## src/rtl/peak_detect_if.sv

```systemverilog
// Stream bundle for peak_detect: polar FFT bins in, one peak/phase-difference result out.
interface peak_detect_if #(
  parameter int FFT   = 11,
  parameter int WIDTH = 25
);
  logic             sink_valid;
  logic             sink_sop;
  logic             sink_eop;
  logic [WIDTH-1:0] sink_mag;
  logic [15:0]      sink_phase;
  logic             source_valid;
  logic [FFT-1:0]   source_bin;
  logic [23:0]      source_freq;
  logic [WIDTH-1:0] source_mag;
  logic [15:0]      source_phaseA;
  logic [15:0]      source_phaseB;
  logic             source_error;

  modport master (
    output sink_valid, sink_sop, sink_eop, sink_mag, sink_phase,
    input  source_valid, source_bin, source_freq, source_mag,
           source_phaseA, source_phaseB, source_error
  );

  modport slave (
    input  sink_valid, sink_sop, sink_eop, sink_mag, sink_phase,
    output source_valid, source_bin, source_freq, source_mag,
           source_phaseA, source_phaseB, source_error
  );
endinterface

```

## src/rtl/peak_detect.sv

```systemverilog
// Peak-bin search on antenna 0 with phase capture on antennas 1..NSINK-1 at that bin.
// Optional macro PEAK_THRESHOLD_EN discards runs whose peak is below MIN_MAG.
module peak_detect #(
  parameter int          NSINK   = 3,
  parameter int          FFT     = 11,
  parameter int          WIDTH   = 25,
  parameter int unsigned FS      = 20000000,
  parameter int unsigned MIN_MAG = 1024
) (
  input  logic          clk,
  input  logic          reset,
  peak_detect_if.slave  bus
);

  localparam logic [FFT-1:0]     LAST_BIN  = {FFT{1'b1}};
  localparam logic [FFT-1:0]     HALF_BIN  = FFT'(2 ** (FFT - 1));
  localparam logic [1:0]         LAST_CHAN = 2'(NSINK - 1);
  localparam int                 PW        = FFT + 32;
  localparam logic signed [16:0] PI_Q      = 17'sd25736;
  localparam logic signed [16:0] TWO_PI_Q  = 17'sd51472;

`ifdef PEAK_THRESHOLD_EN
  localparam bit THRESHOLD_EN = 1'b1;
`else
  localparam bit THRESHOLD_EN = 1'b0;
`endif

  typedef enum logic [1:0] {IDLE, SEARCH, CAPTURE, EMIT} state_t;

  state_t           state_q, state_d;
  logic [FFT-1:0]   bin_q, bin_d;
  logic [1:0]       chan_q, chan_d;
  logic [1:0]       skip_q, skip_d;
  logic [WIDTH-1:0] peakMag_q, peakMag_d;
  logic [FFT-1:0]   peakBin_q, peakBin_d;
  logic [15:0]      ph0_q, ph0_d;
  logic [15:0]      ph1_q, ph1_d;
  logic [15:0]      ph2_q, ph2_d;

  logic             valid_q, valid_d;
  logic             err_q, err_d;
  logic [FFT-1:0]   outBin_q, outBin_d;
  logic [23:0]      freq_q, freq_d;
  logic [WIDTH-1:0] mag_q, mag_d;
  logic [15:0]      phA_q, phA_d;
  logic [15:0]      phB_q, phB_d;

  logic             doSearch;
  logic [FFT-1:0]   curBin;

  // Difference of two Q3.13 phases folded back into [-pi, pi].
  function automatic logic [15:0] wrapDiff(input logic [15:0] a, input logic [15:0] b);
    logic signed [16:0] d;
    d = $signed({a[15], a}) - $signed({b[15], b});
    if (d > PI_Q)       d = d - TWO_PI_Q;
    else if (d < -PI_Q) d = d + TWO_PI_Q;
    return 16'(d);
  endfunction

  always_comb begin
    state_d   = state_q;
    bin_d     = bin_q;
    chan_d    = chan_q;
    skip_d    = skip_q;
    peakMag_d = peakMag_q;
    peakBin_d = peakBin_q;
    ph0_d     = ph0_q;
    ph1_d     = ph1_q;
    ph2_d     = ph2_q;
    valid_d   = 1'b0;
    err_d     = 1'b0;
    outBin_d  = outBin_q;
    freq_d    = freq_q;
    mag_d     = mag_q;
    phA_d     = phA_q;
    phB_d     = phB_q;
    doSearch  = 1'b0;
    curBin    = bus.sink_sop ? '0 : bin_q;

    unique case (state_q)
      IDLE: begin
        if (bus.sink_valid) begin
          if (skip_q != 2'd0) begin
            if (bus.sink_eop) skip_d = skip_q - 2'd1;
          end else if (bus.sink_sop) begin
            doSearch = 1'b1;
          end
        end
      end

      SEARCH: begin
        if (bus.sink_valid) begin
          if (bus.sink_sop) err_d = 1'b1;
          doSearch = 1'b1;
        end
      end

      CAPTURE: begin
        if (bus.sink_valid) begin
          if (bus.sink_sop && (bin_q != '0)) begin
            err_d    = 1'b1;
            doSearch = 1'b1;
          end else if (!bus.sink_sop && (bin_q == '0)) begin
            err_d   = 1'b1;
            state_d = IDLE;
          end else begin
            if (curBin == peakBin_q) begin
              if (chan_q == 2'd1) ph1_d = bus.sink_phase;
              else                ph2_d = bus.sink_phase;
            end
            if (bus.sink_eop || (curBin == LAST_BIN)) begin
              bin_d = '0;
              if (bus.sink_eop && (curBin == LAST_BIN)) begin
                if (chan_q == LAST_CHAN) state_d = EMIT;
                else                     chan_d  = chan_q + 2'd1;
              end else begin
                err_d   = 1'b1;
                state_d = IDLE;
              end
            end else begin
              bin_d = curBin + FFT'(1);
            end
          end
        end
      end

      EMIT: begin
        valid_d  = 1'b1;
        outBin_d = peakBin_q;
        mag_d    = peakMag_q;
        freq_d   = 24'((PW'(peakBin_q) * PW'(FS)) >> FFT);
        phA_d    = wrapDiff(ph1_q, ph0_q);
        phB_d    = (NSINK > 2) ? wrapDiff(ph2_q, ph0_q) : 16'd0;
        state_d  = IDLE;
        chan_d   = 2'd0;
        // A new run may begin right behind the last eop; do not drop its sop.
        if (bus.sink_valid && bus.sink_sop) doSearch = 1'b1;
      end

      default: state_d = IDLE;
    endcase

    if (doSearch) begin
      state_d = SEARCH;
      if (bus.sink_sop) begin
        peakMag_d = '0;
        peakBin_d = '0;
        ph0_d     = bus.sink_phase;
        chan_d    = 2'd0;
      end else if ((curBin != '0) && (curBin < HALF_BIN) && (bus.sink_mag > peakMag_q)) begin
        peakMag_d = bus.sink_mag;
        peakBin_d = curBin;
        ph0_d     = bus.sink_phase;
      end
      if (bus.sink_eop || (curBin == LAST_BIN)) begin
        bin_d = '0;
        if (bus.sink_eop && (curBin == LAST_BIN)) begin
          chan_d = 2'd1;
          // Weak peak: silently drop the run and let the capture frames pass.
          if (THRESHOLD_EN && (peakMag_d < WIDTH'(MIN_MAG))) begin
            state_d = IDLE;
            skip_d  = 2'(NSINK - 1);
          end else begin
            state_d = CAPTURE;
          end
        end else begin
          err_d   = 1'b1;
          state_d = IDLE;
        end
      end else begin
        bin_d = curBin + FFT'(1);
      end
    end
  end

  always_ff @(posedge clk or posedge reset) begin
    if (reset) begin
      state_q   <= IDLE;
      bin_q     <= '0;
      chan_q    <= '0;
      skip_q    <= '0;
      peakMag_q <= '0;
      peakBin_q <= '0;
      ph0_q     <= '0;
      ph1_q     <= '0;
      ph2_q     <= '0;
      valid_q   <= 1'b0;
      err_q     <= 1'b0;
      outBin_q  <= '0;
      freq_q    <= '0;
      mag_q     <= '0;
      phA_q     <= '0;
      phB_q     <= '0;
    end else begin
      state_q   <= state_d;
      bin_q     <= bin_d;
      chan_q    <= chan_d;
      skip_q    <= skip_d;
      peakMag_q <= peakMag_d;
      peakBin_q <= peakBin_d;
      ph0_q     <= ph0_d;
      ph1_q     <= ph1_d;
      ph2_q     <= ph2_d;
      valid_q   <= valid_d;
      err_q     <= err_d;
      outBin_q  <= outBin_d;
      freq_q    <= freq_d;
      mag_q     <= mag_d;
      phA_q     <= phA_d;
      phB_q     <= phB_d;
    end
  end

  assign bus.source_valid  = valid_q;
  assign bus.source_error  = err_q;
  assign bus.source_bin    = outBin_q;
  assign bus.source_freq   = freq_q;
  assign bus.source_mag    = mag_q;
  assign bus.source_phaseA = phA_q;
  assign bus.source_phaseB = phB_q;

endmodule

```

## src/flat_wrapper.sv

```systemverilog
// flat-port wrapper written by rule: the top's interface ports become plain ports
module peak_detect_flat 
#(
  parameter int          NSINK   = 3,
  parameter int          FFT     = 11,
  parameter int          WIDTH   = 25,
  parameter int unsigned FS      = 20000000,
  parameter int unsigned MIN_MAG = 1024
)
  (clk, reset, bus_sink_valid, bus_sink_sop, bus_sink_eop, bus_sink_mag, bus_sink_phase, bus_source_valid, bus_source_bin, bus_source_freq, bus_source_mag, bus_source_phaseA, bus_source_phaseB, bus_source_error);
  peak_detect_if #(.FFT(FFT), .WIDTH(WIDTH)) bus_i ();
  input  logic clk;
  input  logic reset;
  input wire logic [$bits(bus_i.sink_valid)-1:0] bus_sink_valid;
  input wire logic [$bits(bus_i.sink_sop)-1:0] bus_sink_sop;
  input wire logic [$bits(bus_i.sink_eop)-1:0] bus_sink_eop;
  input wire logic [$bits(bus_i.sink_mag)-1:0] bus_sink_mag;
  input wire logic [$bits(bus_i.sink_phase)-1:0] bus_sink_phase;
  output wire logic [$bits(bus_i.source_valid)-1:0] bus_source_valid;
  output wire logic [$bits(bus_i.source_bin)-1:0] bus_source_bin;
  output wire logic [$bits(bus_i.source_freq)-1:0] bus_source_freq;
  output wire logic [$bits(bus_i.source_mag)-1:0] bus_source_mag;
  output wire logic [$bits(bus_i.source_phaseA)-1:0] bus_source_phaseA;
  output wire logic [$bits(bus_i.source_phaseB)-1:0] bus_source_phaseB;
  output wire logic [$bits(bus_i.source_error)-1:0] bus_source_error;
  assign bus_i.sink_valid = bus_sink_valid;
  assign bus_i.sink_sop = bus_sink_sop;
  assign bus_i.sink_eop = bus_sink_eop;
  assign bus_i.sink_mag = bus_sink_mag;
  assign bus_i.sink_phase = bus_sink_phase;
  assign bus_source_valid = bus_i.source_valid;
  assign bus_source_bin = bus_i.source_bin;
  assign bus_source_freq = bus_i.source_freq;
  assign bus_source_mag = bus_i.source_mag;
  assign bus_source_phaseA = bus_i.source_phaseA;
  assign bus_source_phaseB = bus_i.source_phaseB;
  assign bus_source_error = bus_i.source_error;
  peak_detect #(.NSINK(NSINK), .FFT(FFT), .WIDTH(WIDTH), .FS(FS), .MIN_MAG(MIN_MAG)) u_core (.clk(clk), .reset(reset), .bus(bus_i));
endmodule
```

## config.mk

```make
export PLATFORM = asap7
export DESIGN_NAME = peak_detect_flat
export DESIGN_NICKNAME = d
export VERILOG_FILES = /design/src/rtl/peak_detect_if.sv /design/src/rtl/peak_detect.sv /design/src/flat_wrapper.sv
export SDC_FILE = /design/constraint.sdc
export NUM_CORES = 1
export LEC_CHECK = 0
export ABC_AREA = 1
export BUFFER_PORTS_ARGS = -buffer_cell BUFx2_ASAP7_75t_R
export CAP_MARGIN = 20
export CORE_ASPECT_RATIO = 0.8
export CORE_MARGIN = 1.2
export CORE_UTILIZATION = 50
export CORNER = TC
export DETAILED_ROUTE_END_ITERATION = 8
export HOLD_SLACK_MARGIN = 3.0
export PLACE_DENSITY = 0.76
export SETUP_SLACK_MARGIN = 2.0
export SLEW_MARGIN = 25
export SYNTH_ARGS = -nofsm -noshare
export SYNTH_HDL_FRONTEND = slang
export SYNTH_SLANG_ARGS = --single-unit
```

## constraint.sdc

```tcl
# times in ps, capacitances in fF
create_clock -name clk -period 1297 [get_ports clk]
set_input_delay 194.55 -clock clk [delete_from_list [all_inputs] [get_ports clk]]
set_output_delay 194.55 -clock clk [all_outputs]
set_load 3 [all_outputs]
```

==> results.cfg, run 1 <==
[outcome]
outcome = complete, no violations

[power_and_ir_drop]
seqPwrFrac_pct = 10.8
net-switching-power_w = 0.000922
leakage_nw = 206
power_frac_comb_pct = 79.4
switching_share_pct = 50.2
cellInternalPower_w = 0.000914
power.density_nw_per_um2 = 6860
clkPwrFrac_pct = 9.9
ir_drop_v = 0.00383

[cts]
clock-root-buffer = BUFx8
ctsHoldBuffers = 0
ctsLongestPathBuffers = 2
cts_tree = built
cts_sinks = 195
cts_resized = 0
path_clk_slew_ps = 16
htreeDepth = 4
clkLatencyLatePin_ps = 88
cts_setup_buffers = 0
cts_buffers = 17

[route]
num_vias = 16600
drc = 0
wl_per_cell_um = 1.99
vias_per_cell = 6.93
first_iter_violations = 269
drt_wl_total_um = 4760
antenna_left = 0
firstDrtPassIters = 4

[synthesis]
yosys.cell_types.count = 38
yosys_warnings = 1
postSynthCellCount = 1928
yosys-top-cells-area = DFFASRHQNx1 (31%), XOR2x2 (8.5%), NOR2x1 (8.2%), NAND2x1 (8.1%), AO21x1 (6.7%)
ys_seq_area_share_pct = 30.9
yosys.area.top_type = DFFASRHQNx1
synth.avg_cell_area_sq_um = 0.124
synth_top_area_share_pct = 30.9
synth_area_sq_um = 239
synth-seq-cells = 195

[finish]
layout_commonest_cell = INVx1
design_area_sq_um = 268
area_growth_syn_to_layout_pct = 12.0
drive_gt1_share_pct = 22.4
nNetsFinal = 2315
antenna_cells = 0
mostFrequentLayoutCells = INVx1 (337), NOR2x1 (224), NAND2x1 (222), DFFASRHQNx1 (195), TIEHIx1 (195)

[floorplan]
ioPinCount = 140
die-area_sq_um = 589
die_x_um = 26.8
die_y_um = 22.0
rows = 71
start_util_pct = 51.2
core-area_sq_um = 467

[sta]
setup_viol = 0
skew_ps = 14.7
slew_viol_final = 0
tightest_slew_ps = 222
rsz0062_at_grt = false
setup_slack_ps = 552
whs_ps = 54.1
fmax_ghz = 1.34
tns_ps = 0
min_period_ps = 745
relSlewSlack_pct = 30.7
final-hold-violation-count = 0
finalCritPeriodShare_pct = 57.5

[min_path]
hold_end = u_core.skip_q[1]
min_path_type = register to register
hold_depth = 1
min_from = u_core.skip_q[1]

[setup_path]
r2r_end = u_core.bus.source_freq[20]
end_kind = register
critPathLaunchType = register
crit_type = register to register
arrival_ps = 799
reg2reg_depth = 16
r2r_slack_ps = 552
cp.required_ps = 1350
path_max_fanout = 10
reg2reg_from = u_core.peakBin_q[8]

[placed_design]
place_congestion = 0.574
dpl-instance-area_sq_um = 258
dpl_worst_slack_ps = 561
dp_hpwl_um = 3730
place.port_buffers = 139

[flow_run]
cap_violations = 0

[global_routing]
grtUsageTotal_pct = 9.86
gr-total-overflow = 0
grt_max_degree = 130
grt_pass1_wl_um = 7650
grt_pass1_vias = 15100
==> power by group through the flow <==
stage               sequential [W]  combinational (W)  clock [W]
finish                    0.000198            0.00146   0.000181
global placement          0.000200            0.00144          0
CTS                       0.000197            0.00146   0.000183
floorplan                 0.000179            0.00136          0
global route              0.000200            0.00153   0.000189
detailed placement        0.000200            0.00145          0
==> Yosys cell counts <==
cell type / n
AO32x1: 9
AOI221x1: 1
INVx1: 340
AO22x1: 8
BUFx6f: 2
OR2x2: 9
BUFx4f: 2
INVx2: 8
AO21x2: 1
XOR2x1: 2
NAND2x2: 3
NOR2x1: 224
XOR2x2: 126
BUFx2: 53
XNOR2x2: 51
NAND3x1: 22
BUFx3: 4
NAND2x1: 222
OR3x1: 10
NOR3x1: 3
DFFASRHQNx1: 195
AOI22x1: 6
AND2x2: 67
NOR2x2: 1
INVx3: 2
AOI21x1: 97
OA211x2: 8
MAJx2: 5
AND5x1: 3
OA22x2: 5
OAI22x1: 15
FAx1: 35
AO21x1: 184
AND4x1: 5
TIEHIx1: 1
AND3x1: 36
OA21x2: 28
OAI21x1: 135
==> cells by family after synthesis <==
kind of cell | Yosys count | share of synthesized area (%)
xor+xnor | 179 | 12.0
simple gates | 605 | 23.1
compound gates | 497 | 22.2
buf+inv | 411 | 8.46
flops | 195 | 30.9
fa+ha+maj | 40 | 3.26
other cells | 1 | 0.0183
==> layout make-up <==
| type | count | area (sq um) |
|---|---|---|
| Clock inverter | 14 | 2.25 |
| Clock buffer | 18 | 5.38 |
| Fill cell | 2452 | 199 |
| Timing Repair Buffer | 154 | 13.2 |
| Tap cell | 142 | 4.14 |
| Sequential cell | 195 | 73.9 |
| Inverter | 350 | 15.6 |
| Tie cell | 195 | 8.53 |
| Multi-Input combinational cell | 1321 | 145 |
==> per-layer routing <==
layer	global-route usage, %	wire, um
M4	2.75	512
M6	0	0
M3	18.5	2190
M5	2.08	102
M2	25.0	1960
M7	0	0
==> metrics by stage <==
stage	power (W)	utilization, %	instances
finish	0.00184	57.4	2389
global route	0.00192	57.4	2389
detailed placement	0.00165	55.3	2351
CTS	0.00184	56.9	2383
floorplan	0.00154	-	2122
global placement	0.00164	55.3	2351
==> how the worst max path moves through the flow <==
stage / cells after the start / start / to
after global placement: 16 / u_core.peakBin_q[8] / u_core.bus.source_freq[20]
after detailed placement: 16 / u_core.peakBin_q[8] / u_core.bus.source_freq[20]
final: 16 / u_core.peakBin_q[8] / u_core.bus.source_freq[20]
after floorplan: 1 / reset / u_core.bin_q[0]
after global routing: 16 / u_core.peakBin_q[8] / u_core.bus.source_freq[20]
after CTS: 16 / u_core.peakBin_q[8] / u_core.bus.source_freq[20]
==> registers in the layout (all words and copies together) (netlist names) <==
signal / flops
u_core.state_q: 2
u_core.chan_q: 2
u_core.bus.source_error: 1
u_core.peakBin_q: 11
u_core.bus.source_phaseB: 16
u_core.bus.source_bin: 11
u_core.bin_q: 11
u_core.bus.source_phaseA: 16
u_core.ph1_q: 16
u_core.ph2_q: 16
u_core.bus.source_valid: 1
u_core.skip_q: 2
u_core.bus.source_mag: 25
u_core.peakMag_q: 25
u_core.bus.source_freq: 24
u_core.ph0_q: 16
==> critical path: stages, from the launching register on <==
cell,delay (ps)
DFFASRHQNx1,102
INVx2,49
NOR2x1,29
AO21x1,35
XOR2x2,38
FAx1,65
FAx1,73
FAx1,83
XNOR2x2,43
AND3x1,32
AND3x1,31
AND3x1,28
AOI21x1,17
OAI21x1,19
AO21x1,22
XNOR2x2,36
OAI21x1,11
No activity file was read; power rests on OpenSTA's default activity.
==> run 2: changes to the inputs <==
- PLACE_DENSITY: 0.76 -> 0.79
- clock period: 1297 -> 670 ps (I/O delays scaled with it)
==> run 2 against run 1 <==
Net effect:
- hold slack lost 21 ps
- utilization grew 0.76 points
- via count up 0.59%
- sequential share of layout area decreased by 0.36 points
- register-to-register slack got worse by 550 ps
- clock skew shrank 6.4 ps
- global-route usage hardly changed
- cell count rose by 1.8%
- die area unchanged
- routed wire length grew 0.40%
- count of clock-buffer cells in the layout up 1
==> results.cfg, run 2 (synthesized netlist as in run 1, its figures left out) <==
[finish]
nNetsFinal = 2357
mostFrequentLayoutCells = INVx1 (337), NOR2x1 (224), NAND2x1 (222), DFFASRHQNx1 (195), TIEHIx1 (195)
drive_gt1_share_pct = 23.9
multi_input_area_sq_um = 145
area_growth_syn_to_layout_pct = 13.5
layout_commonest_cell = INVx1
regArea_sq_um = 73.9
utilization_pct = 58.1
final.fill_count = 2358
antenna_cells = 0
design_area_sq_um = 271

[cts]
clock-root-buffer = BUFx8
htreeDepth = 4
clkLatencyLatePin_ps = 84
path_clk_slew_ps = 16
cts_tree = built
ctsLongestPathBuffers = 2
cts_sinks = 195
ctsHoldBuffers = 0
cts_buffers = 17

[placed_design]
dp_hpwl_um = 3790
place.port_buffers = 139
dpl_worst_slack_ps = -12.8
place_congestion = 0.571
dpl-instance-area_sq_um = 260

[outcome]
outcome = complete, no violations

[sta]
tightest_slew_ps = 203
slew_viol_final = 0
min_period_ps = 665
fmax_ghz = 1.50
finalCritPeriodShare_pct = 99.2
rsz0062_at_grt = true
relSlewSlack_pct = 36.4
skew_ps = 8.38
final-hold-violation-count = 0
setup_slack_ps = 5.47
setup_viol = 0
whs_ps = 33.4

[setup_path]
path_max_fanout = 4
cp-startpoint = u_core.peakBin_q[10]
r2r_slack_ps = 5
reg2reg_depth = 16
cp.required_ps = 727
reg2reg_from = u_core.peakBin_q[10]
end_kind = register
crit_type = register to register
arrival_ps = 721
critPathLaunchType = register
r2r_end = u_core.bus.source_freq[20]

[global_routing]
grt_pass1_wl_um = 7660
grt_pass1_vias = 15200
gr-total-overflow = 0
grt_max_degree = 129
grtUsageTotal_pct = 9.87

[power_and_ir_drop]
ir_drop_v = 0.00813
leakage_nw = 211
power.density_nw_per_um2 = 13700

[floorplan]
die_x_um = 26.8
start_util_pct = 51.2
ioPinCount = 140
die_y_um = 22.0
core-area_sq_um = 467
rows = 71
die-area_sq_um = 589

[route]
drc = 0
first_iter_violations = 378
num_vias = 16700
vias_per_cell = 6.85
wl_per_cell_um = 1.97
firstDrtPassIters = 4
antenna_left = 0
drt_wl_total_um = 4780

[min_path]
min_path_type = input port to asynchronous set/reset pin

[flow_run]
cap_violations = 0
[run 2: layer usage]
layer	routed length [um]	vias to the layer above	GRT usage, %
M1	-	6469	-
M2	1870	9136	23.7
M3	2260	965	19.1
M4	563	91	3.99
M5	85	0	1.56
M6	0	0	0
M7	0	-	0
[run 2: layout make-up]
class,instances,share of cell area (%)
clock buffer,19,2.10
multi-input combinational,1321,53.4
tie,195,3.14
clock inverter,13,0.817
sequential,195,27.2
timing repair buffer,196,6.07
inverter,350,5.73
tap,142,1.53
[run 2: what timing repair did]
action / 4_1_cts / 5_1_grt
setup endpoints to repair: 3 / 6
gates cloned: 0 / 0
pin swaps: 10 / 14
setup buffers: 9 / 11
gates resized for setup: 0 / 1
hold endpoints to repair: 0 / 0
[run 2: critical path, stage by stage (launching register included)]
cell         delay, ps
DFFASRHQNx1         72
BUFx3               28
XOR2x2              34
AO21x1              26
XOR2x2              32
FAx1                69
FAx1                70
FAx1                71
XNOR2x2             41
AND3x1              28
AND3x1              30
AND3x1              29
AOI21x1             19
OAI21x1             20
AO21x1              22
XNOR2x2             35
OAI21x1             12
[run 2: report_power, final]
| part | switching [W] | internal (W) | total [W] |
|---|---|---|---|
| clock network | 0.000157 | 0.000193 | 0.000350 |
| registers | 0.0000588 | 0.000301 | 0.000360 |
| logic | 0.00159 | 0.00140 | 0.00299 |
[run 2: worst max path at each step]
stage	end	cells after the start
finish	u_core.bus.source_freq[20]	16
global route	u_core.bus.source_freq[20]	17
CTS	u_core.bus.source_freq[20]	15
detailed placement	u_core.bus.source_freq[20]	16
global placement	u_core.bus.source_freq[20]	16
floorplan	u_core.bus.source_freq[20]	17
[run 2: stage by stage]
step           power, W  std cells  TNS, ps
6_report        0.00370       2431        0
5_1_grt         0.00386       2431    -54.4
4_1_cts         0.00363       2417    -8.64
3_5_place_dp    0.00323       2376    -22.4
3_3_place_gp    0.00319       2376    -1.01
2_1_floorplan   0.00298       2122        0
==> run 3: changes to the inputs <==
- PLACE_DENSITY: 0.79 -> 0.82
==> run 3 against run 2 <==
Net effect:
- sequential power barely moved
- clock skew fell by 0.30 ps
- critical endpoint unchanged
- clock power barely moved
- total power fell by 0.47%
- highest routed layer is now M6
- hold slack got worse by 14 ps
- global-route usage rose by 0.076 points
- utilization fell by 0.22 points
==> results.cfg, run 3 (synthesized netlist as in run 1, its figures left out) <==
[setup_path]
critPathLaunchType = register
critPathBufInv = 2
critPathSlowestCell = FAx1
r2r_end = u_core.bus.source_freq[20]
critPathMaxStageDelay_ps = 76
path_max_fanout = 3
path_cells = BUFx3, INVx2, NOR2x1, AO21x1, XOR2x2, FAx1, FAx1, FAx1, XNOR2x2, AND3x1, AND3x1, AND3x1, AOI21x1, OAI21x1, AO21x1, XNOR2x2, OAI21x1
arrival_ps = 720
crit_type = register to register
cp.depth = 17
cp.required_ps = 730
end_kind = register
reg2reg_from = u_core.peakBin_q[8]
r2r_slack_ps = 9
crit_family = adder cells
reg2reg_depth = 17

[power_and_ir_drop]
cellInternalPower_w = 0.00188
leakage_nw = 209
net-switching-power_w = 0.00180
seqPwrFrac_pct = 9.8
ir_drop_v = 0.00907
power_frac_comb_pct = 80.7
switching_share_pct = 48.9
clkPwrFrac_pct = 9.5
power.density_nw_per_um2 = 13600

[cts]
cts_sinks = 195
ctsLongestPathBuffers = 2
cts_buffers = 17
clock-root-buffer = BUFx8
ctsHoldBuffers = 0
cts_tree = built
path_clk_slew_ps = 15
clkLatencyLatePin_ps = 83
htreeDepth = 4

[floorplan]
ioPinCount = 140
die_x_um = 26.8
rows = 71
die_y_um = 22.0
start_util_pct = 51.2
die-area_sq_um = 589
core-area_sq_um = 467

[sta]
tightest_slew_ps = 222
min_period_ps = 661
relSlewSlack_pct = 30.5
setup_viol = 0
tns_ps = 0
fmax_ghz = 1.51
finalCritPeriodShare_pct = 98.6
slew_viol_final = 0
skew_ps = 8.08
rsz0062_at_grt = true
final-hold-violation-count = 0

[route]
num_vias = 16600
vias_per_cell = 6.84
wl_per_cell_um = 1.96
drc = 0
m4_wirelength_um = 564
firstDrtPassIters = 4
route.m3.wl_um = 2220
wl_m2_um = 1910
drt_wl_total_um = 4770
antenna_left = 0
first_iter_violations = 402

[outcome]
outcome = complete, no violations

[placed_design]
dp_hpwl_um = 3790
place_congestion = 0.579
place.port_buffers = 139
dp.cells = 2378

[finish]
nNetsFinal = 2352
final.fill_count = 2298
mostFrequentLayoutCells = INVx1 (334), NOR2x1 (223), NAND2x1 (222), DFFASRHQNx1 (195), TIEHIx1 (195)
layout_commonest_cell = INVx1
final_cells = 2426
antenna_cells = 0
area_growth_syn_to_layout_pct = 13.1
drive_gt1_share_pct = 23.9

[global_routing]
grt_pass1_vias = 15500
grt_max_degree = 130
grtUsageTotal_pct = 9.94
grt_pass1_wl_um = 7770
gr-total-overflow = 0

[flow_run]
cap_violations = 0

[min_path]
min_path_type = input port to asynchronous set/reset pin
-- run 3: timing repair --
action | in CTS | in global routing
resized for setup | 1 | 5
setup buffers | 7 | 6
endpoints found under the setup margin | 2 | 5
pin swaps | 8 | 13
-- run 3: area by class of cell --
cell class | count | area (sq um) | share of cell area, %
inverters | 350 | 15.6 | 5.77
repair buffers | 191 | 15.8 | 5.84
well taps | 142 | 4.14 | 1.53
flip-flops and latches | 195 | 73.9 | 27.3
clock buffers | 23 | 6.28 | 2.32
clock inverters | 9 | 1.04 | 0.383
multi-input cells | 1321 | 145 | 53.6
tie cells | 195 | 8.53 | 3.16
-- run 3: how the worst max path moves through the flow --
| stage | slack (ps) | from | endpoint |
|---|---|---|---|
| final | 9 | u_core.peakBin_q[8] | u_core.bus.source_freq[20] |
| after global routing | -12 | u_core.peakBin_q[8] | u_core.bus.source_freq[20] |
| after CTS | 0.3 | u_core.peakBin_q[9] | u_core.bus.source_freq[20] |
| after detailed placement | -4 | u_core.peakBin_q[8] | u_core.bus.source_freq[20] |
| after global placement | 10 | u_core.peakBin_q[8] | u_core.bus.source_freq[20] |
| after floorplan | 12 | u_core.peakBin_q[8] | u_core.bus.source_freq[20] |
-- run 3: stage by stage --
step | cell area, sq um | hold WS, ps | setup slack, ps | total power, W | utilization [%]
global placement | 261 | 54.1 | 9.54 | 0.00320 | 55.8
floorplan | 247 | 52.8 | 12.0 | 0.00298 | -
global route | 270 | 14.5 | -12.3 | 0.00385 | 57.9
finish | 270 | 18.9 | 9.43 | 0.00369 | 57.9
detailed placement | 261 | 55.8 | -3.83 | 0.00325 | 55.8
CTS | 268 | 16.2 | 0.313 | 0.00364 | 57.5
-- run 3: metal layers --
layer | up-vias | share of wire (%) | GRT usage (%)
M3 | 898 | 47 | 18.8
M2 | 9152 | 40 | 24.8
M5 | 2 | 1.6 | 1.43
M7 | - | 0 | 0
M4 | 93 | 12 | 3.69
M6 | 0 | 0.021 | 0
M1 | 6456 | - | -
-- run 3: power groups by stage --
stage	sequential (W)	clock (W)	combinational [W]
final	0.000362	0.000349	0.00298
after detailed placement	0.000367	0	0.00288
after CTS	0.000362	0.000352	0.00293
after global placement	0.000366	0	0.00284
after global routing	0.000365	0.000364	0.00312
after floorplan	0.000347	0	0.00264
